Note: the PDK is modified. The flow below ran on IHP SG13G2 with a modified .lib file, in which the cells' delays, pin capacitances and power were randomly rescaled. The results are therefore not those of the original IHP SG13G2. The other PDK files (.lef, .gds, wire RC) are unchanged.

File: src/rtl/morse_sequenciador.sv
// morse_sequenciador: drives the Morse codifier one character at a time and keys the result as timed on/off tone
module morse_sequenciador #(
  parameter int UNIT_CYCLES = 4,
  parameter int CNT_W       = 8
) (
  input  logic       clk,
  input  logic       reset,
  input  logic [5:0] num_in,
  input  logic       valid,
  output logic       accept,
  output logic [5:0] cod_num,
  output logic       cod_ready,
  input  logic [4:0] cod_morse,
  input  logic [4:0] cod_display,
  output logic       tone,
  output logic       busy,
  output logic       done,
  output logic       err
);
  localparam logic [2:0] IDLE    = 3'd0;
  localparam logic [2:0] REQ     = 3'd1;
  localparam logic [2:0] LOAD    = 3'd2;
  localparam logic [2:0] MARK    = 3'd3;
  localparam logic [2:0] GAP     = 3'd4;
  localparam logic [2:0] CHARGAP = 3'd5;
  localparam logic [2:0] DONE    = 3'd6;
  localparam logic [CNT_W-1:0] DOT_N  = CNT_W'(UNIT_CYCLES - 1);
  localparam logic [CNT_W-1:0] DASH_N = CNT_W'(3 * UNIT_CYCLES - 1);

  logic [2:0]       state_q, state_d;
  logic [CNT_W-1:0] cnt_q, cnt_d;
  logic [2:0]       idx_q, idx_d;
  logic [4:0]       morse_q, morse_d;
  logic [4:0]       disp_q, disp_d;
  logic [5:0]       num_q, num_d;
  logic             tone_q, tone_d;
  logic [4:0]       lower;
  logic [2:0]       load_idx, next_idx;

  function automatic logic [2:0] top_bit(input logic [4:0] v);
    top_bit = 3'd0;
    for (int i = 0; i < 5; i++) if (v[i]) top_bit = 3'(i);
  endfunction

  assign lower     = disp_q & ((5'd1 << idx_q) - 5'd1);
  assign load_idx  = top_bit(cod_display);
  assign next_idx  = top_bit(lower);
  assign accept    = valid & (state_q == IDLE);
  assign cod_ready = (state_q == REQ) & (num_q <= 6'd35);
  assign err       = (state_q == REQ) & (num_q > 6'd35);
  assign done      = state_q == DONE;
  assign busy      = state_q != IDLE;
  assign cod_num   = num_q;
  assign tone      = tone_q;

  // next-state, element timing and element index walk from most to least significant used position
  always_comb begin
    state_d = state_q;
    cnt_d   = cnt_q;
    idx_d   = idx_q;
    morse_d = morse_q;
    disp_d  = disp_q;
    num_d   = num_q;
    case (state_q)
      IDLE: begin
        state_d = valid ? REQ : IDLE;
        num_d   = valid ? num_in : num_q;
      end
      REQ: state_d = (num_q > 6'd35) ? IDLE : LOAD;
      LOAD: begin
        morse_d = cod_morse;
        disp_d  = cod_display;
        idx_d   = load_idx;
        state_d = (cod_display == 5'd0) ? CHARGAP : MARK;
        cnt_d   = (cod_display == 5'd0 || cod_morse[load_idx]) ? DASH_N : DOT_N;
      end
      MARK: begin
        state_d = (cnt_q != '0) ? MARK : (lower != 5'd0) ? GAP : CHARGAP;
        cnt_d   = (cnt_q != '0) ? cnt_q - CNT_W'(1) : (lower != 5'd0) ? DOT_N : DASH_N;
      end
      GAP: begin
        state_d = (cnt_q != '0) ? GAP : MARK;
        idx_d   = (cnt_q != '0) ? idx_q : next_idx;
        cnt_d   = (cnt_q != '0) ? cnt_q - CNT_W'(1) : morse_q[next_idx] ? DASH_N : DOT_N;
      end
      CHARGAP: begin
        state_d = (cnt_q != '0) ? CHARGAP : DONE;
        cnt_d   = (cnt_q != '0) ? cnt_q - CNT_W'(1) : cnt_q;
      end
      DONE:    state_d = IDLE;
      default: state_d = IDLE;
    endcase
    tone_d = state_d == MARK;
  end

  // state registers; reset aborts any character in progress and silences the tone at once
  always_ff @(posedge clk or negedge reset) begin
    if (!reset) begin
      state_q <= IDLE;
      cnt_q   <= '0;
      idx_q   <= 3'd0;
      morse_q <= 5'd0;
      disp_q  <= 5'd0;
      num_q   <= 6'd0;
      tone_q  <= 1'b0;
    end else begin
      state_q <= state_d;
      cnt_q   <= cnt_d;
      idx_q   <= idx_d;
      morse_q <= morse_d;
      disp_q  <= disp_d;
      num_q   <= num_d;
      tone_q  <= tone_d;
    end
  end
endmodule
File: config.mk
export PLATFORM = ihp-sg13g2
export DESIGN_NAME = morse_sequenciador
export DESIGN_NICKNAME = d
export VERILOG_FILES = /design/src/rtl/morse_sequenciador.sv
export SDC_FILE = /design/constraint.sdc
export NUM_CORES = 1
export LEC_CHECK = 0
export BUFFER_PORTS_ARGS = -buffer_cell sg13g2_buf_2
export CAP_MARGIN = 10
export CORE_ASPECT_RATIO = 0.75
export CORE_MARGIN = 22
export CORE_UTILIZATION = 35
export DETAILED_ROUTE_END_ITERATION = 16
export LIB_FILES = /design/modified/sg13g2_stdcell_typ_1p20V_25C.lib
export PLACE_DENSITY_LB_ADDON = 0.25
export SYNTH_ARGS = -nofsm -noshare
export SYNTH_HDL_FRONTEND = slang
export SYNTH_SLANG_ARGS = --single-unit
File: constraint.sdc
create_clock -name clk -period 2.4 [get_ports clk]
set_input_delay 0.48 -clock clk [delete_from_list [all_inputs] [get_ports clk]]
set_output_delay 0.48 -clock clk [all_outputs]
set_load 0.005 [all_outputs]
File: ihp-sg13g2_excerpts/config.mk
# Some lines of ihp-sg13g2/config.mk
# A value set with ?= is a default, which the design's own settings replace.
export DONT_USE_CELLS += \
sg13g2_lgcp_1 \
sg13g2_sighold \
sg13g2_slgcp_1 \
sg13g2_dfrbp_2
export IO_PLACER_V ?= Metal2
export IO_PLACER_H ?= Metal3
export MIN_ROUTING_LAYER    ?= Metal2
export MAX_ROUTING_LAYER    ?= Metal5
File: ihp-sg13g2_excerpts/tech.lef
# Some lines of ihp-sg13g2/lef/sg13g2_tech.lef
LAYER Metal1
  TYPE ROUTING ;
  DIRECTION HORIZONTAL ;
  PITCH 0.42 ;
  WIDTH 0.16 ;
END Metal1
LAYER Metal2
  TYPE ROUTING ;
  DIRECTION VERTICAL ;
  PITCH 0.48 ;
  WIDTH 0.20 ;
END Metal2
LAYER Metal3
  TYPE ROUTING ;
  DIRECTION HORIZONTAL ;
  PITCH 0.42 ;
  WIDTH 0.20 ;
END Metal3
LAYER Metal4
  TYPE ROUTING ;
  DIRECTION VERTICAL ;
  PITCH 0.48 ;
  WIDTH 0.20 ;
END Metal4
LAYER Metal5
  TYPE ROUTING ;
  DIRECTION HORIZONTAL ;
  PITCH 0.42 ;
  WIDTH 0.20 ;
END Metal5
# Some lines of ihp-sg13g2/lef/sg13g2_stdcell.lef
SITE CoreSite
  CLASS CORE ;
  SIZE 0.48 BY 3.78 ;
END CoreSite
File: ihp-sg13g2_excerpts/setRC.tcl
# Some lines of ihp-sg13g2/setRC.tcl
# Resistance in kohm and capacitance in pF, per um of wire. Final timing uses extracted values instead.
set_layer_rc -layer Metal2 -resistance 2.53519E-03 -capacitance 1.69121E-04
set_layer_rc -layer Metal3 -resistance 1.54329E-03 -capacitance 1.82832E-04
set_layer_rc -layer Metal4 -resistance 6.31424E-04 -capacitance 1.66454E-04
set_layer_rc -layer Metal5 -resistance 6.84051E-04 -capacitance 8.57431E-05
set_wire_rc -signal -resistance 2.07259E-03 -capacitance 1.73072E-04
set_wire_rc -clock -resistance 2.48603E-03 -capacitance 1.44812E-04
File: ihp-sg13g2_excerpts/modified/cells.lib
/* modified .lib: these are not the original PDK's values */
/* An excerpt, not the whole library; the values are the modified ones that the flow read. Cells:
   for some kinds of gate, the type with the most instances after synthesis (run 1). It also covers
   part of the worst setup path after synthesis (run 1). Some of that path's arcs have their delay
   table, with only the index points near the path's slews and loads. Of an arc's conditions, only
   those that set its delay on the path are kept. Further tables are examples, with their first few
   index points only. Everything else is left out. */
/* /design/modified/sg13g2_stdcell_typ_1p20V_25C.lib (modified) */
library (sg13g2_stdcell_typ_1p20V_25C) {
  delay_model : table_lookup;
  capacitive_load_unit (1,pf);
  leakage_power_unit : "1pW";
  time_unit : "1ns";
  voltage_unit : "1V";
  nom_voltage : 1.2;
  power_lut_template (POWER_7x7ds1) {
    variable_1 : input_transition_time;
    variable_2 : total_output_net_capacitance;
  }
  lu_table_template (TIMING_DELAY_7x7ds1) {
    variable_1 : input_net_transition;
    variable_2 : total_output_net_capacitance;
  }
  power_lut_template (passive_POWER_7x1ds1) {
    variable_1 : input_transition_time;
  }
  cell (sg13g2_a21oi_1) {
    area : 9.072;
    cell_leakage_power : 187.742;
    pin (Y) {
      direction : "output";
      function : "!((A1*A2)+B1)";
    }
    pin (A1) {
      direction : "input";
      capacitance : 0.00319476;
    }
    pin (A2) {
      direction : "input";
      capacitance : 0.00323246;
    }
    pin (B1) {
      direction : "input";
      capacitance : 0.00305099;
    }
  }
  cell (sg13g2_a221oi_1) {
    area : 14.5152;
    pin (Y) {
      direction : "output";
      function : "!((A1*A2)+(B1*B2)+C1)";
      timing () {
        related_pin : "A1";
        timing_sense : negative_unate;
        timing_type : combinational;
        when : "(A2 * B1 * !B2 * !C1)";
        cell_rise (TIMING_DELAY_7x7ds1) {
          index_1 ("0.0186, 0.0966");
          index_2 ("0.001, 0.0234");
          values ( \
            "0.137759, 0.396482", \
            "0.174327, 0.435762" \
          );
        }
      }
    }
    pin (A1) {
      direction : "input";
      capacitance : 0.00314454;
    }
    pin (A2) {
      direction : "input";
      capacitance : 0.00318262;
    }
    pin (B1) {
      direction : "input";
      capacitance : 0.0031;
    }
    pin (B2) {
      direction : "input";
      capacitance : 0.00320183;
    }
    pin (C1) {
      direction : "input";
      capacitance : 0.00302725;
    }
  }
  cell (sg13g2_and2_1) {
    area : 9.072;
    cell_leakage_power : 196.782;
    pin (X) {
      direction : "output";
      function : "(A*B)";
      timing () {
        related_pin : "A";
        timing_sense : positive_unate;
        timing_type : combinational;
        cell_rise (TIMING_DELAY_7x7ds1) {
          index_1 ("0.0186, 0.0966");
          index_2 ("0.001, 0.0234, 0.039");
          values ( \
            "0.0742532, 0.151292, 0.200239", \
            "0.110306, 0.188434, 0.237297" \
          );
        }
      }
    }
    pin (A) {
      direction : "input";
      capacitance : 0.00378841;
    }
    pin (B) {
      direction : "input";
      capacitance : 0.00377882;
    }
  }
  cell (sg13g2_buf_4) {
    area : 14.5152;
    cell_leakage_power : 856.879;
    pin (X) {
      direction : "output";
      function : "A";
      timing () {
        related_pin : "A";
        timing_sense : positive_unate;
        timing_type : combinational;
        cell_rise (TIMING_DELAY_7x7ds1) {
          index_1 ("0.0186, 0.0966");
          index_2 ("0.001, 0.0936, 0.156");
          values ( \
            "0.0744058, 0.153796, 0.200019", \
            "0.11819, 0.198822, 0.244804" \
          );
        }
      }
    }
    pin (A) {
      direction : "input";
      capacitance : 0.0049979;
    }
  }
  cell (sg13g2_dfrbpq_1) {
    area : 48.9888;
    cell_leakage_power : 985.296;
    pin (Q) {
      direction : "output";
      function : "IQ";
      timing () {
        related_pin : "CLK";
        timing_sense : non_unate;
        timing_type : rising_edge;
        cell_fall (TIMING_DELAY_7x7ds1) {
          index_1 ("0.0186, 0.0966");
          index_2 ("0.001, 0.0234, 0.039, 0.0648");
          values ( \
            "0.192856, 0.261398, 0.304664, 0.376074", \
            "0.239868, 0.308566, 0.352004, 0.423376" \
          );
        }
      }
    }
    pin (CLK) {
      direction : "input";
      capacitance : 0.00357289;
      internal_power () {
        rise_power (passive_POWER_7x1ds1) {
          index_1 ("0.0186, 0.0966");
          values ( \
            "0.0122619, 0.0118332" \
          );
        }
      }
    }
    pin (D) {
      direction : "input";
      capacitance : 0.00183131;
    }
    pin (RESET_B) {
      direction : "input";
      capacitance : 0.00656179;
    }
    ff (IQ,IQN) {
      clear : "RESET_B'";
      clocked_on : "CLK";
      next_state : "D";
    }
  }
  cell (sg13g2_inv_1) {
    area : 5.4432;
    cell_leakage_power : 97.655;
    pin (Y) {
      direction : "output";
      function : "!(A)";
      timing () {
        related_pin : "A";
        timing_sense : negative_unate;
        timing_type : combinational;
        cell_rise (TIMING_DELAY_7x7ds1) {
          index_1 ("0.0966, 0.174");
          index_2 ("0.001, 0.0234, 0.039");
          values ( \
            "0.0426217, 0.136296, 0.184406", \
            "0.0529215, 0.172302, 0.226024" \
          );
        }
      }
    }
    pin (A) {
      direction : "input";
      capacitance : 0.00318287;
    }
  }
  cell (sg13g2_mux2_1) {
    area : 18.144;
    cell_leakage_power : 490.215;
    pin (X) {
      direction : "output";
      function : "(!S*A0)+(S*A1)";
      timing () {
        related_pin : "S";
        timing_sense : negative_unate;
        timing_type : combinational;
        when : "(A0 * !A1)";
        cell_fall (TIMING_DELAY_7x7ds1) {
          index_1 ("0.0966, 0.174, 0.3294, 0.6408");
          index_2 ("0.001, 0.0234, 0.039");
          values ( \
            "0.20467, 0.283216, 0.326353", \
            "0.229987, 0.308392, 0.351706", \
            "0.266301, 0.344818, 0.388013", \
            "0.319416, 0.397962, 0.44127" \
          );
        }
      }
      internal_power () {
        related_pin : "S";
        rise_power (POWER_7x7ds1) {
          index_1 ("0.0186, 0.0966");
          index_2 ("0.001, 0.0234");
          values ( \
            "0.0103475, 0.0107814", \
            "0.0102434, 0.0106553" \
          );
        }
      }
    }
    pin (A0) {
      direction : "input";
      capacitance : 0.00286397;
    }
    pin (A1) {
      direction : "input";
      capacitance : 0.00297115;
    }
    pin (S) {
      direction : "input";
      capacitance : 0.00520182;
    }
  }
  cell (sg13g2_nand2_1) {
    area : 7.2576;
    cell_leakage_power : 142.18;
    pin (Y) {
      direction : "output";
      function : "!(A*B)";
    }
    pin (A) {
      direction : "input";
      capacitance : 0.0032611;
    }
    pin (B) {
      direction : "input";
      capacitance : 0.00336528;
    }
  }
  cell (sg13g2_nand4_1) {
    area : 10.8864;
    pin (Y) {
      direction : "output";
      function : "!(A*B*C*D)";
      timing () {
        related_pin : "B";
        timing_sense : negative_unate;
        timing_type : combinational;
        cell_fall (TIMING_DELAY_7x7ds1) {
          index_1 ("0.0966, 0.174, 0.3294");
          index_2 ("0.001, 0.0234");
          values ( \
            "0.0776836, 0.22498", \
            "0.0924288, 0.249276", \
            "0.113734, 0.293462" \
          );
        }
      }
    }
    pin (A) {
      direction : "input";
      capacitance : 0.00324426;
    }
    pin (B) {
      direction : "input";
      capacitance : 0.00340168;
    }
    pin (C) {
      direction : "input";
      capacitance : 0.00342285;
    }
    pin (D) {
      direction : "input";
      capacitance : 0.00338925;
    }
  }
  cell (sg13g2_nor3_1) {
    area : 9.072;
    cell_leakage_power : 147.38;
    pin (Y) {
      direction : "output";
      function : "!(A+B+C)";
      timing () {
        related_pin : "A";
        timing_sense : negative_unate;
        timing_type : combinational;
        cell_rise (TIMING_DELAY_7x7ds1) {
          index_1 ("0.0186, 0.0966");
          index_2 ("0.001, 0.0234");
          values ( \
            "0.0598779, 0.21497", \
            "0.0798252, 0.236328" \
          );
        }
      }
    }
    pin (A) {
      direction : "input";
      capacitance : 0.00334219;
    }
    pin (B) {
      direction : "input";
      capacitance : 0.00335471;
    }
    pin (C) {
      direction : "input";
      capacitance : 0.00321762;
    }
  }
  cell (sg13g2_o21ai_1) {
    area : 9.072;
    cell_leakage_power : 334.33;
    pin (Y) {
      direction : "output";
      function : "!((A1+A2)*B1)";
      timing () {
        related_pin : "A2";
        timing_sense : negative_unate;
        timing_type : combinational;
        cell_rise (TIMING_DELAY_7x7ds1) {
          index_1 ("0.0186, 0.0966");
          index_2 ("0.001, 0.0234, 0.039");
          values ( \
            "0.0678412, 0.250982, 0.375534", \
            "0.101961, 0.292311, 0.417271" \
          );
        }
      }
      internal_power () {
        related_pin : "B1";
        rise_power (POWER_7x7ds1) {
          index_1 ("0.0186, 0.0966, 0.174");
          index_2 ("0.001, 0.0234");
          values ( \
            "0.00201958, 0.00263202", \
            "0.00183669, 0.00235055", \
            "0.00201351, 0.00217805" \
          );
        }
      }
    }
    pin (A1) {
      direction : "input";
      capacitance : 0.00397843;
    }
    pin (A2) {
      direction : "input";
      capacitance : 0.00394191;
    }
    pin (B1) {
      direction : "input";
      capacitance : 0.00378736;
    }
  }
  cell (sg13g2_or3_1) {
    area : 12.7008;
    cell_leakage_power : 262.134;
    pin (X) {
      direction : "output";
      function : "(A+B+C)";
      timing () {
        related_pin : "A";
        timing_sense : positive_unate;
        timing_type : combinational;
        cell_rise (TIMING_DELAY_7x7ds1) {
          index_1 ("0.0186, 0.0966");
          index_2 ("0.001, 0.0234");
          values ( \
            "0.0509996, 0.104436", \
            "0.0832992, 0.137047" \
          );
        }
      }
    }
    pin (A) {
      direction : "input";
      capacitance : 0.00277583;
    }
    pin (B) {
      direction : "input";
      capacitance : 0.00270456;
    }
    pin (C) {
      direction : "input";
      capacitance : 0.0025713;
    }
  }
}
Results with the modified .lib:
Yosys cells after proc, flatten, opt, wreduce, memory -nomap -nowiden
Cells that the tools add are included.
{"block": "totals", "register_bits": 31, "in_bits": 19, "output_inout_bits": 12, "wordCells": 67}
{"block": "classes", "addsub": 2, "n_lt_le_gt_ge": 4, "eq_ne": 9, "shift": 1, "mux": 29, "bitwise": 4, "reduce_logical": 11}
{"op": "case mux 8 bit (4 select lines)", "n": 1}
{"op": "two-way mux 3 bit", "n": 9}
{"op": "two-way mux 8 bit", "n": 3}
{"op": "case mux 3 bit (6 select lines)", "n": 1}
{"op": "two-way mux 4 bit", "n": 3}
{"op": "== test 3 x 2 -> 1 bit, second input constant", "n": 3}
{"op": "== test 3 bit, second input constant", "n": 3}
{"op": "less-than comparator 3 x 4 -> 1 bit, second input constant", "n": 2}
{"op": "nonzero test 8 bit", "n": 1}
{"op": "subtractor 8 x 1 -> 8 bit, second input constant", "n": 1}
{"op": "binary-select mux 1 bit (select 3 bit)", "n": 2}
{"op": "greater-than comparator 6 bit, second input constant", "n": 1}
{"op": "<= comparator 6 bit, second input constant", "n": 1}
{"op": "two-way mux 1 bit", "n": 6}
{"op": "two-way mux 2 bit", "n": 3}
{"op": "case mux 3 bit (2 select lines)", "n": 1}
{"op": "AND reduction 2 bit", "n": 3}
{"op": "AND 5 bit", "n": 1}
{"op": "logical NOT 5 bit", "n": 1}
{"op": "nonzero test 5 bit", "n": 1}
{"op": "<< shifter 1 x 3 -> 5 bit, first input constant", "n": 1}
{"op": "subtractor 5 x 1 -> 5 bit, second input constant", "n": 1}
{"op": "inequality test 2 bit, second input constant", "n": 2}
{"op": "nonzero test 4 bit", "n": 1}
{"op": "6 further kinds", "n": 8}

Longest topological paths before layout
Gate-level depths: netlist (run 1).
{"block": "depth", "depth_word": 12, "mapped_depth": 7}

Worst setup path after synthesis (run 1)
No wires, ideal clock.
{"block": "synth_timing", "path_type": "reg-to-reg", "start": "register disp_q[2]", "end": "register cnt_q[3]", "setup_time_ns": 0.165, "arrival_ns": 1.098, "required_ns": 2.235, "slack_ns": 1.137, "path_stages_with_launch": 7, "cell_sequence": "dfrbpq_1 > inv_1 > a21oi_2 > o21ai_1 > mux2_1 > a221oi_1 > nand4_1"}
{"block": "synth_via", "elab_chain_cells": 9, "elab_cells_between_ends": 12}
{"element": "start, declared", "line_no": "34", "rtl": "logic [4:0] disp_q, disp_d;"}
{"element": "start signal, assigned", "line_no": "111", "rtl": "disp_q <= disp_d;"}
{"element": "AND 5 bit (*)", "line_no": "45", "rtl": "assign lower = disp_q & ((5'd1 << idx_q) - 5'd1);"}
{"element": "two-way mux 3 bit (3 in series)", "line_no": "42", "rtl": "for (int i = 0; i < 5; i++) if (v[i]) top_bit = 3'(i);"}
{"element": "binary-select mux 1 bit (select 3 bit)", "line_no": "84", "rtl": "cnt_d = (cnt_q != '0) ? cnt_q - CNT_W'(1) : morse_q[next_idx] ? DASH_N : DOT_N;"}
{"element": "two-way mux 1 bit (implied by the code)", "line_no": "84"}
{"element": "two-way mux 4 bit", "line_no": "84"}
{"element": "two-way mux 8 bit", "line_no": "84"}
{"element": "case mux 8 bit (4 select lines) (*)", "line_no": "64", "rtl": "case (state_q)"}
{"element": "end signal, assigned", "line_no": "108", "rtl": "cnt_q <= cnt_d;"}
{"element": "end, declared", "line_no": "31", "rtl": "logic [CNT_W-1:0] cnt_q, cnt_d;"}
Mark *: on every way between the ends. The rest lies on a longest branch, timed or not. The select of a mux whose other input is x is not followed.
A chain may end at the register's enable or synchronous reset.

Worst setup path in the final report (run 1)
{"block": "layout_timing", "start": "register state_q[1]", "end": "output port done"}
{"block": "layout_via", "elab_chain_cells": 1}
{"element": "start, declared", "line_no": "30", "rtl": "logic [2:0] state_q, state_d;"}
{"element": "start signal, assigned", "line_no": "107", "rtl": "state_q <= state_d;"}
{"element": "== test 3 bit", "line_no": "51", "rtl": "assign done = state_q == DONE;"}
{"element": "end, declared", "line_no": "17", "rtl": "output logic done,"}
Every way passes these cells.

The excerpt's cells in the synthesized netlist (run 1)
{"cell": "dfrbpq_1", "n": 31, "total_area_um2": 1518.7}
{"cell": "o21ai_1", "n": 28, "total_area_um2": 254.0}
{"cell": "mux2_1", "n": 17, "total_area_um2": 308.4}
{"cell": "nand2_1", "n": 17, "total_area_um2": 123.4}
{"cell": "inv_1", "n": 16, "total_area_um2": 87.1}
{"cell": "a21oi_1", "n": 14, "total_area_um2": 127.0}
{"cell": "nor3_1", "n": 12, "total_area_um2": 108.9}
{"cell": "and2_1", "n": 5, "total_area_um2": 45.4}
{"cell": "a221oi_1", "n": 3, "total_area_um2": 43.5}
{"cell": "buf_4", "n": 2, "total_area_um2": 29.0}
{"cell": "or3_1", "n": 2, "total_area_um2": 25.4}
{"cell": "nand4_1", "n": 2, "total_area_um2": 21.8}
{"cell": "other types (20)", "n": 58, "total_area_um2": 598.4}
{"cell": "all cells", "n": 207, "total_area_um2": 3291.0}

Slew, load and delay along the worst setup path after synthesis (run 1)
No wires, ideal clock.
{"block": "synth_path_start", "path_type": "reg-to-reg", "launch_clock_arrival_ns": 0.0000}
{"cell": "dfrbpq_1", "pins": "CLK to Q", "edge_in_out": "rise to fall", "input_transition_ns": 0.0000, "fanout": 8, "load_cap_pF": 0.0262, "cell_delay_ns": 0.2579}
{"cell": "inv_1", "pins": "A to Y", "edge_in_out": "fall to rise", "input_transition_ns": 0.1087, "fanout": 1, "load_cap_pF": 0.0061, "cell_delay_ns": 0.0665}
{"cell": "a21oi_2", "pins": "A1 to Y", "edge_in_out": "rise to fall", "input_transition_ns": 0.0533, "fanout": 1, "load_cap_pF": 0.0037, "cell_delay_ns": 0.0704}
{"cell": "o21ai_1", "pins": "A2 to Y", "edge_in_out": "fall to rise", "input_transition_ns": 0.0522, "fanout": 3, "load_cap_pF": 0.0138, "cell_delay_ns": 0.1887}
{"cell": "mux2_1", "pins": "S to X", "edge_in_out": "rise to fall", "input_transition_ns": 0.1993, "fanout": 1, "load_cap_pF": 0.0032, "cell_delay_ns": 0.2435}
{"cell": "a221oi_1", "pins": "A1 to Y", "edge_in_out": "fall to rise", "input_transition_ns": 0.0429, "fanout": 1, "load_cap_pF": 0.0035, "cell_delay_ns": 0.1782}
{"cell": "nand4_1", "pins": "B to Y", "edge_in_out": "rise to fall", "input_transition_ns": 0.1467, "fanout": 1, "load_cap_pF": 0.0018, "cell_delay_ns": 0.0930}
{"block": "synth_capture", "arrival_ns": 1.0982, "required_ns": 2.2350, "slack_ns": 1.1368}

Results with the modified .lib:
==> results.md, run 1 <==
Timing:
- Setup repair after global routing left no endpoint under its margin.
- The post-route worst hold slack is 0.3707 ns.
- The minimum clock period is around 1.8 ns.
- Across the routed clock network, the largest skew measured is 0.006814 ns.
- The worst max-slew margin expressed relative to the limit is 0.8866.
- The least setup slack across all paths after layout is ~0.63 ns.
- The number of max-fanout violations in the final report is 0.
- The count of final hold-check violations is 0.
- The final clock period utilization by the worst path is 0.7389.
- The aggregate negative setup slack is 0 ns.
- At the pin with the least slew margin, the transition time is 0.2843 ns.
- The total of endpoints with negative setup slack in the final report is 0.
- Derived from the worst setup path, the maximum achievable clock frequency is 0.5639 GHz.
- The final number of max-transition violations is 0.

CTS:
- Clock-pin slew was measured on the worst setup and hold paths at 0.04 ns.
- Clock tree synthesis found a total of 31 sinks.
- Clock latency on the worst-skew pair, taken at its later pin, is about 0.26 ns.
- The hold buffer count at cts is 0.
- The clock passes through at most 2 buffers.
- TritonCTS built the clock tree.
- The clock tree synthesis step divided the H-tree into 3 levels.
- The post-CTS setup-driven buffer insertion count is 0.
- TritonCTS created 9 clock buffers.
- The cell chosen for the clock root is buf_4.
- After clock tree synthesis, the repair step resized 0 gates.

Critical path:
- The worst setup path is captured at an output port.
- The start-to-end type of the worst setup path is register to output port.
- The slack of the worst reg-to-reg path is 0.87 ns.
- The arrival time at the worst endpoint is about 1.3 ns.
- The required time at the endpoint of the critical path is 1.92 ns.
- The worst setup path is launched from a register.
- The origin of the critical flop-to-flop path is idx_q[2]$_DFFE_PN0P_.
- Of all nets on the critical path, the largest fanout is 7.
- The endpoint identified for the worst register-to-register timing path is cnt_q[3]$_DFFE_PN0P_.
- The number of cells on the worst reg-to-reg path is 5.

Worst hold path:
- The instance count along the most critical hold path is 2.
- In this run the worst hold path is classified as register to register.
- For hold timing, the worst endpoint is cnt_q[7]$_DFFE_PN0P_.
- The worst hold path begins at cnt_q[7]$_DFFE_PN0P_.

Drt:
- The routed length per placed instance is 25.96 um.
- Detailed routing inserted a total of 1664 vias.
- The count of nets left with antenna violations once routing finished came out at 0.
- Dividing the detail-routed via count by the number of cells gives around 6.6.
- The number of iterations in the first detailed-routing pass is 4.
- The detailed router's first-iteration violation count is 52.
- The final routed wirelength across all metal layers is between 6000 and 7000 um.
- The number of design rule violations left after detail routing is 0.

Layout:
- Of the cells placed in the final design, the portion with a size suffix greater than 1 is 0.1811.
- The antenna diode count is 0.
- The count of fill cells added during filler insertion is 578.
- The total number of nets in the final design is between 200 and 300.
- The layout overhead on the synthesized area is 13.01%.
- In the layout the commonest cells are buf_2 (31), dfrbpq_1 (31), o21ai_1 (28), nand2_1 (17), mux2_1 (17).

Floorplanning:
- For this configuration, the core starts out at a cell density of 0.3539.
- The placement row count is 22.
- The die is 128.0 um tall.
- Tap insertion was completed with 0 tapcells.
- The die is 156.0 um wide.
- In this run the count of I/O pins placed on the die edge is 31.
- The floorplan die area is 19960 um2.
- The core footprint is 9301 um2.

Logic synthesis:
- For this run, the number of Yosys warnings is 1.
- After technology mapping, the gate count stands at 207.
- The sequential cell area fraction in the yosys report is 0.4615.
- The number of unique standard cell types used by synthesis is 32.
- The average cell area after synthesis is 15.90 um2.
- The cell area that synthesis handed to floorplanning was 3291 um2.
- The number of storage elements in the synthesis netlist is 31.
- The number of nets produced by synthesis is approximately 230.
- The most common flop cell mapped by yosys is dfrbpq_1.

Global routing:
- The initial antenna violation count is 0.
- Across every metal layer, demand over resource in global routing totals 0.04683.
- The number of global-route vias before repair was 1725.
- Entering global routing, the biggest net connects 9 pins.
- The total overflow left after global routing is 0.
- The first global-routing pass estimated 10300 um of wire.

Power and ir drop:
- The maximum VDD drop is 0.007245 V.
- Summed over all cells, the static leakage comes to between 800 and 900 nW.
- The power per standard cell area is 611.0 nW/um2.

Placed design:
- The placement-stage worst setup slack is around 0.9 ns.
- The routability congestion estimate is 0.5053.
- The HPWL after detailed placement is 5138 um.
- The number of buffer cells added on primary ports is 30.

Run status:
- The run finished with clean final reports.

Flow run:
- Max-cap violations in this run came to 0.
==> sequential cells by signal, indices dropped and copies added, names as in the netlist <==
signal / count
cnt_q: 8
cod_num: 6
disp_q: 5
morse_q: 5
idx_q: 3
state_q: 3
tone: 1
==> worst max-delay path, cell delays in order (launching register included) <==
cell and delay, ns:
dfrbpq_1 0.30, buf_1 0.18, buf_1 0.19, inv_1 0.17, nor3_1 0.09, buf_2 0.10
==> through the flow <==
| step | power (mW) | util | cell area (um2) | cells |
|---|---|---|---|---|
| detailed placement | 1.996 | 0.3849 | 3580 | 244 |
| finish | 2.273 | 0.3999 | 3720 | 254 |
| global placement | 1.991 | 0.3849 | 3580 | 244 |
| floorplan | 1.782 | - | 3291 | 207 |
| global route | 2.391 | 0.3999 | 3720 | 254 |
| CTS | 2.281 | 0.3999 | 3720 | 254 |
==> metal layers <==
| layer | routed length, um | GRT usage | vias to the layer above |
|---|---|---|---|
| Metal2 | 3147 | 0.1077 | 777 |
| Metal3 | 3363 | 0.08265 | 26 |
| Metal1 | - | - | 861 |
| Metal4 | 85 | 0 | 0 |
| Metal5 | 0 | 0 | - |
==> final cells by class <==
class | instances | area (um2) | share of cell area
multi-input combinational | 154 | 1608 | 0.4322
sequential | 31 | 1519 | 0.4083
timing repair buffer | 43 | 366.5 | 0.09854
clock buffer | 10 | 139.7 | 0.03756
inverter | 16 | 87.09 | 0.02341
==> power by group <==
part | internal (mW) | switching (mW)
Clock | 0.133 | 0.147
Sequential | 1.14 | 0.154
Combinational | 0.335 | 0.367
Total | 1.60 | 0.668
==> how the worst max path moves through the flow <==
stage	slack, ns	to	startpoint	depth (start not counted)
floorplan	1.14	cnt_q[3]$_DFFE_PN0P_	disp_q[2]$_DFFE_PN0P_	6
global placement	0.93	idx_q[0]$_DFFE_PN0P_	state_q[1]$_DFF_PN0_	7
detailed placement	0.91	cnt_q[3]$_DFFE_PN0P_	idx_q[2]$_DFFE_PN0P_	5
CTS	0.61	done	state_q[1]$_DFF_PN0_	5
global route	0.47	done	state_q[1]$_DFF_PN0_	5
finish	0.63	done	state_q[1]$_DFF_PN0_	5
==> synth_stat cells, types with 2 or more instances <==
cell type,n,area [um2]
a21o_1,3,38.10
a21oi_1,14,127.0
a221oi_1,3,43.55
a22oi_1,9,97.64
and2_1,5,45.36
buf_2,2,18.14
buf_4,2,29.03
dfrbpq_1,31,1519
inv_1,16,87.09
mux2_1,17,308.4
nand2_1,17,123.4
nand2b_1,6,54.43
nand3_1,2,18.14
nand4_1,2,21.77
nor2_1,12,87.09
nor2b_1,7,63.50
nor3_1,12,108.9
nor4_1,4,43.55
o21ai_1,28,254.0
or2_1,2,18.14
or3_1,2,25.40
==> cell families after synthesis <==
kind of cell | after synthesis | share of synthesized area
compound gates | 58 | 0.1747
buf+inv | 22 | 0.05017
flops | 31 | 0.4615
mux | 17 | 0.09373
simple gates | 79 | 0.2200
(Power assumes the default switching activity.)
==> inputs of run 2 (changes only) <==
==> constraint.sdc (replaced) <==
create_clock -name clk -period 1.5 [get_ports clk]
set_input_delay 0.3 -clock clk [delete_from_list [all_inputs] [get_ports clk]]
set_output_delay 0.3 -clock clk [all_outputs]
set_load 0.005 [all_outputs]
Results with the modified .lib:
==> results.md, run 2 (same netlist as run 1, synthesis figures left out) <==
Timing:
- The aggregate negative setup slack is 0 ns (unchanged).
- The pin slew with the least headroom to its limit is 0.2817 ns (-0.002591 ns).
- The final clock period utilization by the worst path is 0.9416.
- The minimum clock period is around 1.4 ns.
- The number of max-fanout violations in the final report is 0 (unchanged).
- The total of endpoints with negative setup slack in the final report is 0 (unchanged).
- For this run, the top clock speed supported by timing is 0.7080 GHz.
- The count of final hold-check violations is 0 (unchanged).
- Setup repair after global routing left no endpoint under its margin.
- The final number of max-transition violations is 0 (unchanged).
- The worst max-slew margin expressed relative to the limit is 0.8876 (+0.001034).
- The maximum clock skew at final layout was 0.005961 ns (-0.0008526 ns).

Layout:
- The count of fill cells added during filler insertion is 592 (+2.4%).
- The flip-flop count of the largest register, all copies and words added came to 8 (unchanged).
- The most frequent standard cell in the layout excluding fill and tap cells is buf_2.
- The antenna diode count was 0 (unchanged).
- More flip-flops sit in one register than any other, and that register is cnt_q.
- The fraction of layout cells with a size suffix above 1 is 0.1970 (+0.01587).
- The post-layout utilization of the core is 0.4091 (+0.009169).
- The library cells used most frequently in the layout, excluding fill and tap cells, are buf_2 (33), dfrbpq_1 (29), o21ai_1 (28), buf_1 (21), mux2_1 (17).
- The final non-filler cell area is 3805 um2 (+2.3%).
- The total number of nets in the final design is 284 (+3.6%).
- Compared with the post-synthesis result, the final layout area differs by 15.60%.
- The count of non-filler cells in the finished layout is 264 (+3.9%).

Drt:
- The number of iterations in the first detailed-routing pass is 4 (unchanged).
- The total routed wire length on the Metal2 layer is 3162 um (+0.48%).
- The post-route antenna net violation count is 0 (unchanged).
- The length of routed Metal4 wiring is 33 um (-61%).
- The number of vias per cell was 6.348 (-3.1%).
- The number of design rule violations left after detail routing is 0 (unchanged).
- The routed length per placed instance came to 26.57 um (+2.3%).
- The final routed wirelength across all metal layers is 7014 um (+6.4%).
- The Metal3 wire length came to 3818 um (+14%).
- The total number of vias is 1676 (+0.72%).
- The detailed router's first-iteration violation count was 100 (+92%).

Global routing:
- The global-route usage over all layers is 0.04902 (+0.002189).
- The initial antenna violation count is 0 (unchanged).
- The pin count of the biggest net entering global routing is 9 (unchanged).
- The first-pass GRT wire length is 10610 um (+2.9%).
- The sum of overflow across all layers after global routing was 0 (unchanged).
- The number of global-route vias before repair is 1728 (+0.17%).

Power and ir drop:
- The overall power is 3.688 mW (+62%).
- The maximum VDD drop is 0.008083 V (+12%).
- The power per standard cell area is 969.2 nW/um2 (+59%).
- The leakage power summed over all cells is 810.0 nW (-1.8%).

Floorplanning:
- The vertical die dimension is 128.0 um (unchanged).
- The number of primary I/O pins is 31 (unchanged).
- The starting density of the core is 0.3539 (unchanged).
- The die boundary width is 156.0 um (unchanged).
- The placement row count is 22 (unchanged).
- The well-tap cell count is 0 (unchanged).
- The core footprint is 9301 um2 (unchanged).
- The floorplan die area is 19960 um2 (unchanged).

Critical path:
- The slack of the worst reg-to-reg path is 0.09 ns (-0.78 ns).
- The peak fanout along the critical path came to 7 (unchanged).
- The number of cells on the worst reg-to-reg path is 6 (+1).
- The arrival time at the worst endpoint is 1.50 ns (+0.21 ns).
- The nature of the critical path endpoint is a register.
- The worst setup path is of the register to register kind.
- The required time at the endpoint of the critical path was 1.59 ns (-0.33 ns).
- The end of the worst register-to-register path is idx_q[0]$_DFFE_PN0P_.
- The worst setup path is launched from a register.
- The startpoint identified for the worst register-to-register timing path is state_q[1]$_DFF_PN0_.

Worst hold path:
- The instance count along the most critical hold path is 2 (unchanged).
- The tightest min-delay check is of the input port to register type.
- The worst-case hold path end point is cod_num[0]$_DFFE_PN0P_.
- The worst hold path begins at num_in[0].

Run status:
- The run finished with clean final reports.

Placed design:
- The area after detailed placement is 3640 um2 (+1.7%).
- The number of buffer cells added on primary ports is 30 (unchanged).
- The routability congestion estimate came to 0.5042 (-0.22%).
- The HPWL after detailed placement is 5459 um (+6.2%).
- The total instance count after detailed placement came to 252 (+3.3%).

Flow run:
- The number of violations of the max-capacitance limit is 0 (unchanged).

CTS:
- The clock-pin transition on the worst setup and hold timing paths is 0.05 ns (about the same).
- The clock sink count was 31 (unchanged).
- The depth of the CTS H-tree came to 3 (unchanged).
- The number of buffers on the longest clock path was 2 (unchanged).
- The TritonCTS clock tree is built.
- The number of CTS-inserted buffers was 9 (unchanged).
- The insertion delay to the later sink of the worst-skew pair is 0.26 ns (about the same).
- The cell sitting at the root of the clock tree is a buf_4.
- The hold buffer count at cts was 0 (unchanged).
[run 2: cell count changes in the layout (fill, tap and decap cells not counted), sizes merged]
cell	delta
buf	+10
[run 2: worst max-delay path: stages (launching register included)]
cell and delay, ns:
dfrbpq_1 0.29, buf_1 0.19, nor2_1 0.25, nand2_1 0.11, a21oi_1 0.11, a22oi_1 0.17, a21oi_1 0.13
[run 2: worst max-delay path by stage]
stage / startpoint / end / slack, ns / cells after the start
3_5_place_dp: idx_q[2]$_DFFE_PN0P_ / cnt_q[3]$_DFFE_PN0P_ / 0.09 / 5
3_3_place_gp: idx_q[2]$_DFFE_PN0P_ / cnt_q[3]$_DFFE_PN0P_ / 0.04 / 5
2_1_floorplan: disp_q[2]$_DFFE_PN0P_ / cnt_q[3]$_DFFE_PN0P_ / 0.24 / 6
4_1_cts: state_q[1]$_DFF_PN0_ / done / 0.007 / 4
6_report: state_q[1]$_DFF_PN0_ / idx_q[0]$_DFFE_PN0P_ / 0.09 / 6
5_1_grt: state_q[1]$_DFF_PN0_ / done / 0.005 / 4
[run 2: area by class of cell]
class / count / area, um2 / area share
multi-input cells: 154 / 1611 / 0.4235
inverters: 16 / 88.91 / 0.02337
repair buffers: 53 / 442.7 / 0.1164
flip-flops and latches: 31 / 1522 / 0.4001
clock buffers: 10 / 139.7 / 0.03672
[run 2: routing by layer]
layer | track usage | vias to the layer above | share of wire
Metal3 | 0.09540 | 13 | 0.54
Metal4 | 0 | 0 | 0.0047
Metal2 | 0.1008 | 784 | 0.45
Metal5 | 0 | - | 0
Metal1 | - | 879 | -
[run 2: where the power goes]
group / internal (mW) / switching, mW / total (mW)
sequential: 1.82 / 0.261 / 2.08
clock: 0.213 / 0.233 / 0.447
combinational: 0.559 / 0.599 / 1.16
[run 2: timing repair]
| action | 4_1_cts | 5_1_grt |
|---|---|---|
| gates resized for setup | 1 | 4 |
| pin swaps | 0 | 2 |
| setup buffers | 0 | 2 |
| gates cloned | 0 | 0 |
| endpoints found under the setup margin | 1 | 4 |
[run 2: per-stage QoR]
step	hold slack, ns	setup slack, ns
3_3_place_gp	0.3659	0.04004
6_report	0.2731	0.08755
4_1_cts	0.2616	0.006997
5_1_grt	0.2574	0.005248
3_5_place_dp	0.3608	0.09187
2_1_floorplan	0.3266	0.2368
==> inputs of run 3 (changes only) <==
--- a/config.mk
+++ b/config.mk
@@ -5,6 +5,7 @@
 export SDC_FILE = /design/constraint.sdc
 export NUM_CORES = 1
 export LEC_CHECK = 0
+export ABC_AREA = 1
 export BUFFER_PORTS_ARGS = -buffer_cell sg13g2_buf_2
 export CAP_MARGIN = 10
 export CORE_ASPECT_RATIO = 0.75
Results with the modified .lib:
==> results.md, run 3 <==
Drt:
- The routed length per placed instance is 22.04 um (-17%).
- The number of iterations in the first detailed-routing pass is 4 (unchanged).
- The total number of vias is 1484 (-11%).
- The final routed wirelength across all metal layers was 5818 um (-17%).
- The Metal3 wire length is 3032 um (-21%).
- The length of routed Metal4 wiring was 44 um (+33%).
- The number of design rule violations left after detail routing is 0 (unchanged).
- The highest layer touched by signal routing is Metal4.
- The detailed router's first-iteration violation count is 81 (-19%).
- The number of vias per cell came to 5.621 (-11%).
- The total routed wire length on the Metal2 layer was 2741 um (-13%).
- The post-route antenna net violation count is 0 (unchanged).

Timing:
- The count of final hold-check violations is 0 (unchanged).
- The minimum clock period was 1.355 ns (-0.05713 ns).
- The maximum clock skew at final layout is 0.006814 ns (+0.0008530 ns).
- The total of endpoints with negative setup slack in the final report is 0 (unchanged).
- The worst max-slew margin expressed relative to the limit is 0.8899 (+0.002287).
- The final number of max-transition violations is 0 (unchanged).
- The final clock period utilization by the worst path is 0.9035 (-0.03808).
- The number of max-fanout violations in the final report is 0 (unchanged).
- The least setup slack across all paths after layout is 0.1447 ns (+0.05713 ns).
- The post-route worst hold slack is 0.2633 ns (-0.009765 ns).
- Setup repair after global routing left no endpoint under its margin.
- The achievable clock frequency is 0.7378 GHz (+4.2%).
- The pin slew with the least headroom to its limit is 0.2760 ns (-0.005735 ns).
- The aggregate negative setup slack is 0 ns (unchanged).

Placed design:
- The area after detailed placement came to 3449 um2 (-5.2%).
- The HPWL after detailed placement is 4561 um (-16%).
- The routability congestion estimate is 0.5230 (+3.7%).
- The number of buffer cells added on primary ports is 30 (unchanged).
- The placement-stage worst setup slack is 0.1567 ns (+0.06484 ns).
- The total instance count after detailed placement is 254 (+0.79%).

Floorplanning:
- The die boundary width was 153.6 um (-1.5%).
- The well-tap cell count is 0 (unchanged).
- The placement row count is 21 (-4.5%).
- The starting density of the core is 0.3630 (+0.009109).
- The floorplan die area is 19390 um2 (-2.9%).
- The vertical die dimension came to 126.2 um (-1.4%).
- The core footprint was 8687 um2 (-6.6%).
- The number of primary I/O pins is 31 (unchanged).

Critical path:
- The required time at the endpoint of the critical path is 1.59 ns (about the same).
- The kind of start point of the critical path is a register.
- The cell type of the slowest stage on the worst timing path is dfrbpq_1.
- The number of gates on the worst path with buffers counted is 9 (+3).
- The startpoint identified for the worst register-to-register timing path is state_q[2]$_DFF_PN0_.
- The number of cells on the worst reg-to-reg path came to 9 (+3).
- The peak fanout along the critical path is 8 (+1).
- Walking the worst path, the cells encountered are inv_1, nand3_1, inv_1, nor2_1, nand2_1, nor2b_1, buf_1, o21ai_1, o21ai_1.
- In this run the critical register-to-register path is captured at cnt_q[1]$_DFFE_PN0P_.
- The slack of the worst reg-to-reg path is 0.14 ns (+0.06 ns).
- The arrival time at the worst endpoint came to 1.45 ns (-0.05 ns).
- In this design, the largest share of critical-path delay is due to simple AND/OR/NAND/NOR gates.
- The biggest cell delay along the critical path is 0.25 ns (-0.04 ns).
- The critical path buffer and inverter count is 3 (+2).
- The nature of the critical path endpoint is a register.
- Tracing the worst setup path back leads to its startpoint at state_q[2]$_DFF_PN0_.
- The critical path ends at cnt_q[1]$_DFFE_PN0P_.
- The worst setup path is of the register to register kind.

Layout:
- In the layout the commonest cells are nand2_1 (51), buf_2 (32), dfrbpq_1 (31), inv_1 (26), nor2_1 (20).
- The flip-flop count of the largest register, all copies and words added came to 8 (unchanged).
- The final non-filler cell area came to 3593 um2 (-5.6%).
- The post-layout utilization of the core was 0.4135 (+0.004443).
- The count of non-filler cells in the finished layout is 264 (unchanged).
- The antenna diode count is 0 (unchanged).
- The library cell used most frequently in the layout, excluding fill and tap cells, is nand2_1.
- The area growth from synthesis to layout is 13.92%.
- The fraction of layout cells with a size suffix above 1 is 0.1818 (-0.01515).
- cnt_q holds more flip-flops than any other register.
- The total number of nets in the final design is 284 (unchanged).
- The count of fill cells added during filler insertion is 565 (-4.6%).

Global routing:
- The initial antenna violation count came to 0 (unchanged).
- The sum of overflow across all layers after global routing is 0 (unchanged).
- The number of global-route vias before repair is 1608 (-6.9%).
- The pin count of the biggest net entering global routing is 9 (unchanged).
- The global-route usage over all layers is 0.04481 (-0.004217).
- The first-pass GRT wire length is 9367 um (-12%).

CTS:
- TritonCTS built the clock tree.
- The number of buffers on the longest clock path came to 2 (unchanged).
- The post-CTS setup-driven buffer insertion count is 0 (unchanged).
- The insertion delay to the later sink of the worst-skew pair is 0.26 ns (about the same).
- The cell chosen for the clock root is buf_4.
- The clock-pin transition on the worst setup and hold timing paths is 0.05 ns (about the same).
- The depth of the CTS H-tree is 3 (unchanged).
- The clock sink count is 31 (unchanged).
- The post-cts repair resize count is 0 (-1).
- The number of CTS-inserted buffers came to 9 (unchanged).
- The hold buffer count at cts is 0 (unchanged).

Power and ir drop:
- The leakage power summed over all cells came to 738.9 nW (-8.8%).
- The maximum VDD drop is 0.01114 V (+38%).
- The overall power was 3.732 mW (+1.2%).
- The power per standard cell area was 1039 nW/um2 (+7.2%).

Flow run:
- The number of violations of the max-capacitance limit is 0 (unchanged).

Worst hold path:
- The path class of the lowest-slack min-delay path is input port to register.
- The start point of the worst hold path is cod_morse[0].
- The instance count along the most critical hold path is 3 (+1).

Run status:
- The flow ran to the end, and the final reports show no timing, DRC or antenna violations.

Logic synthesis:
- The sequential cell area fraction in the yosys report was 0.4816 (+0.02014).
- The number of synthesis warnings came to 1 (unchanged).
- The number of unique standard cell types used by synthesis is 22 (-31%).
- By area the synthesized netlist is led by dfrbpq_1 (48%), nand2_1 (12%), mux2_1 (5.8%).
- By count the netlist is led by nand2_1 (51), dfrbpq_1 (31), inv_1 (26).
- The share of the synthesized area in the top cell type is 0.4816 (+0.02014).
- The most common flop cell mapped by yosys is dfrbpq_1.
- The library cell with the highest instance count after synthesis is nand2_1.
- The number of instances in the synthesized netlist was 219 (+5.8%).
- The average cell area after synthesis was 14.40 um2 (-9.4%).
- The number of storage elements in the synthesis netlist is 31 (unchanged).
- The number of nets produced by synthesis was 238 (+5.3%).
- The cell type with the largest total area after synthesis is dfrbpq_1.
- The post-synthesis instance area is 3153 um2 (-4.2%).
run 3: cell count changes in the layout (fill, tap and decap cells not counted), moves of 7 or more:
cell and change:
nand2_1 +35, nand3_1 +13, o21ai_1 -16, a21oi_1 -10, buf_1 -13, nor2b_1 +8
inv_1 +11, a22oi_1 -7, mux2_1 -7, nor2_1 +8
run 3: power breakdown:
part / switching (mW) / internal, mW
logic: 0.712 / 0.568
clock network: 0.243 / 0.213
registers: 0.172 / 1.82
total: 1.13 / 2.60
run 3: area by class of cell:
class	instances	area, um2	area share
timing repair buffer	39	339.3	0.09444
multi-input combinational	156	1439	0.4005
clock buffer	10	139.7	0.03889
sequential	31	1519	0.4227
inverter	28	156.0	0.04343
run 3: worst min-delay path by stage:
stage	endpoint	slack [ns]
floorplan	disp_q[1]$_DFFE_PN0P_	0.32
global placement	disp_q[1]$_DFFE_PN0P_	0.34
detailed placement	cnt_q[2]$_DFFE_PN0P_	0.34
CTS	morse_q[0]$_DFFE_PN0P_	0.25
global route	morse_q[1]$_DFFE_PN0P_	0.25
finish	morse_q[0]$_DFFE_PN0P_	0.26
run 3: kinds of logic (layout without fill, tap and decap cells):
| group | after synthesis | in the layout | synth area share |
|---|---|---|---|
| flip-flops | 31 | 31 | 0.4816 |
| AND/OR/NAND/NOR | 124 | 124 | 0.3262 |
| XOR/XNOR | 4 | 4 | 0.01841 |
| buffers and inverters | 32 | 77 | 0.06329 |
| multiplexers | 10 | 10 | 0.05754 |
| AO/OA/AOI/OAI | 18 | 18 | 0.05291 |
run 3: worst reg2reg max path: cells and delay by family (launching register included):
family | cells | stage delay [ns]
simple gates | 4 | 0.45
buf+inv | 3 | 0.35
flops | 1 | 0.25
compound gates | 2 | 0.14
run 3: per-layer routing:
metal	track usage	up-vias
Metal5	0	-
Metal4	0	0
Metal3	0.08125	14
Metal2	0.09998	653
Metal1	-	817
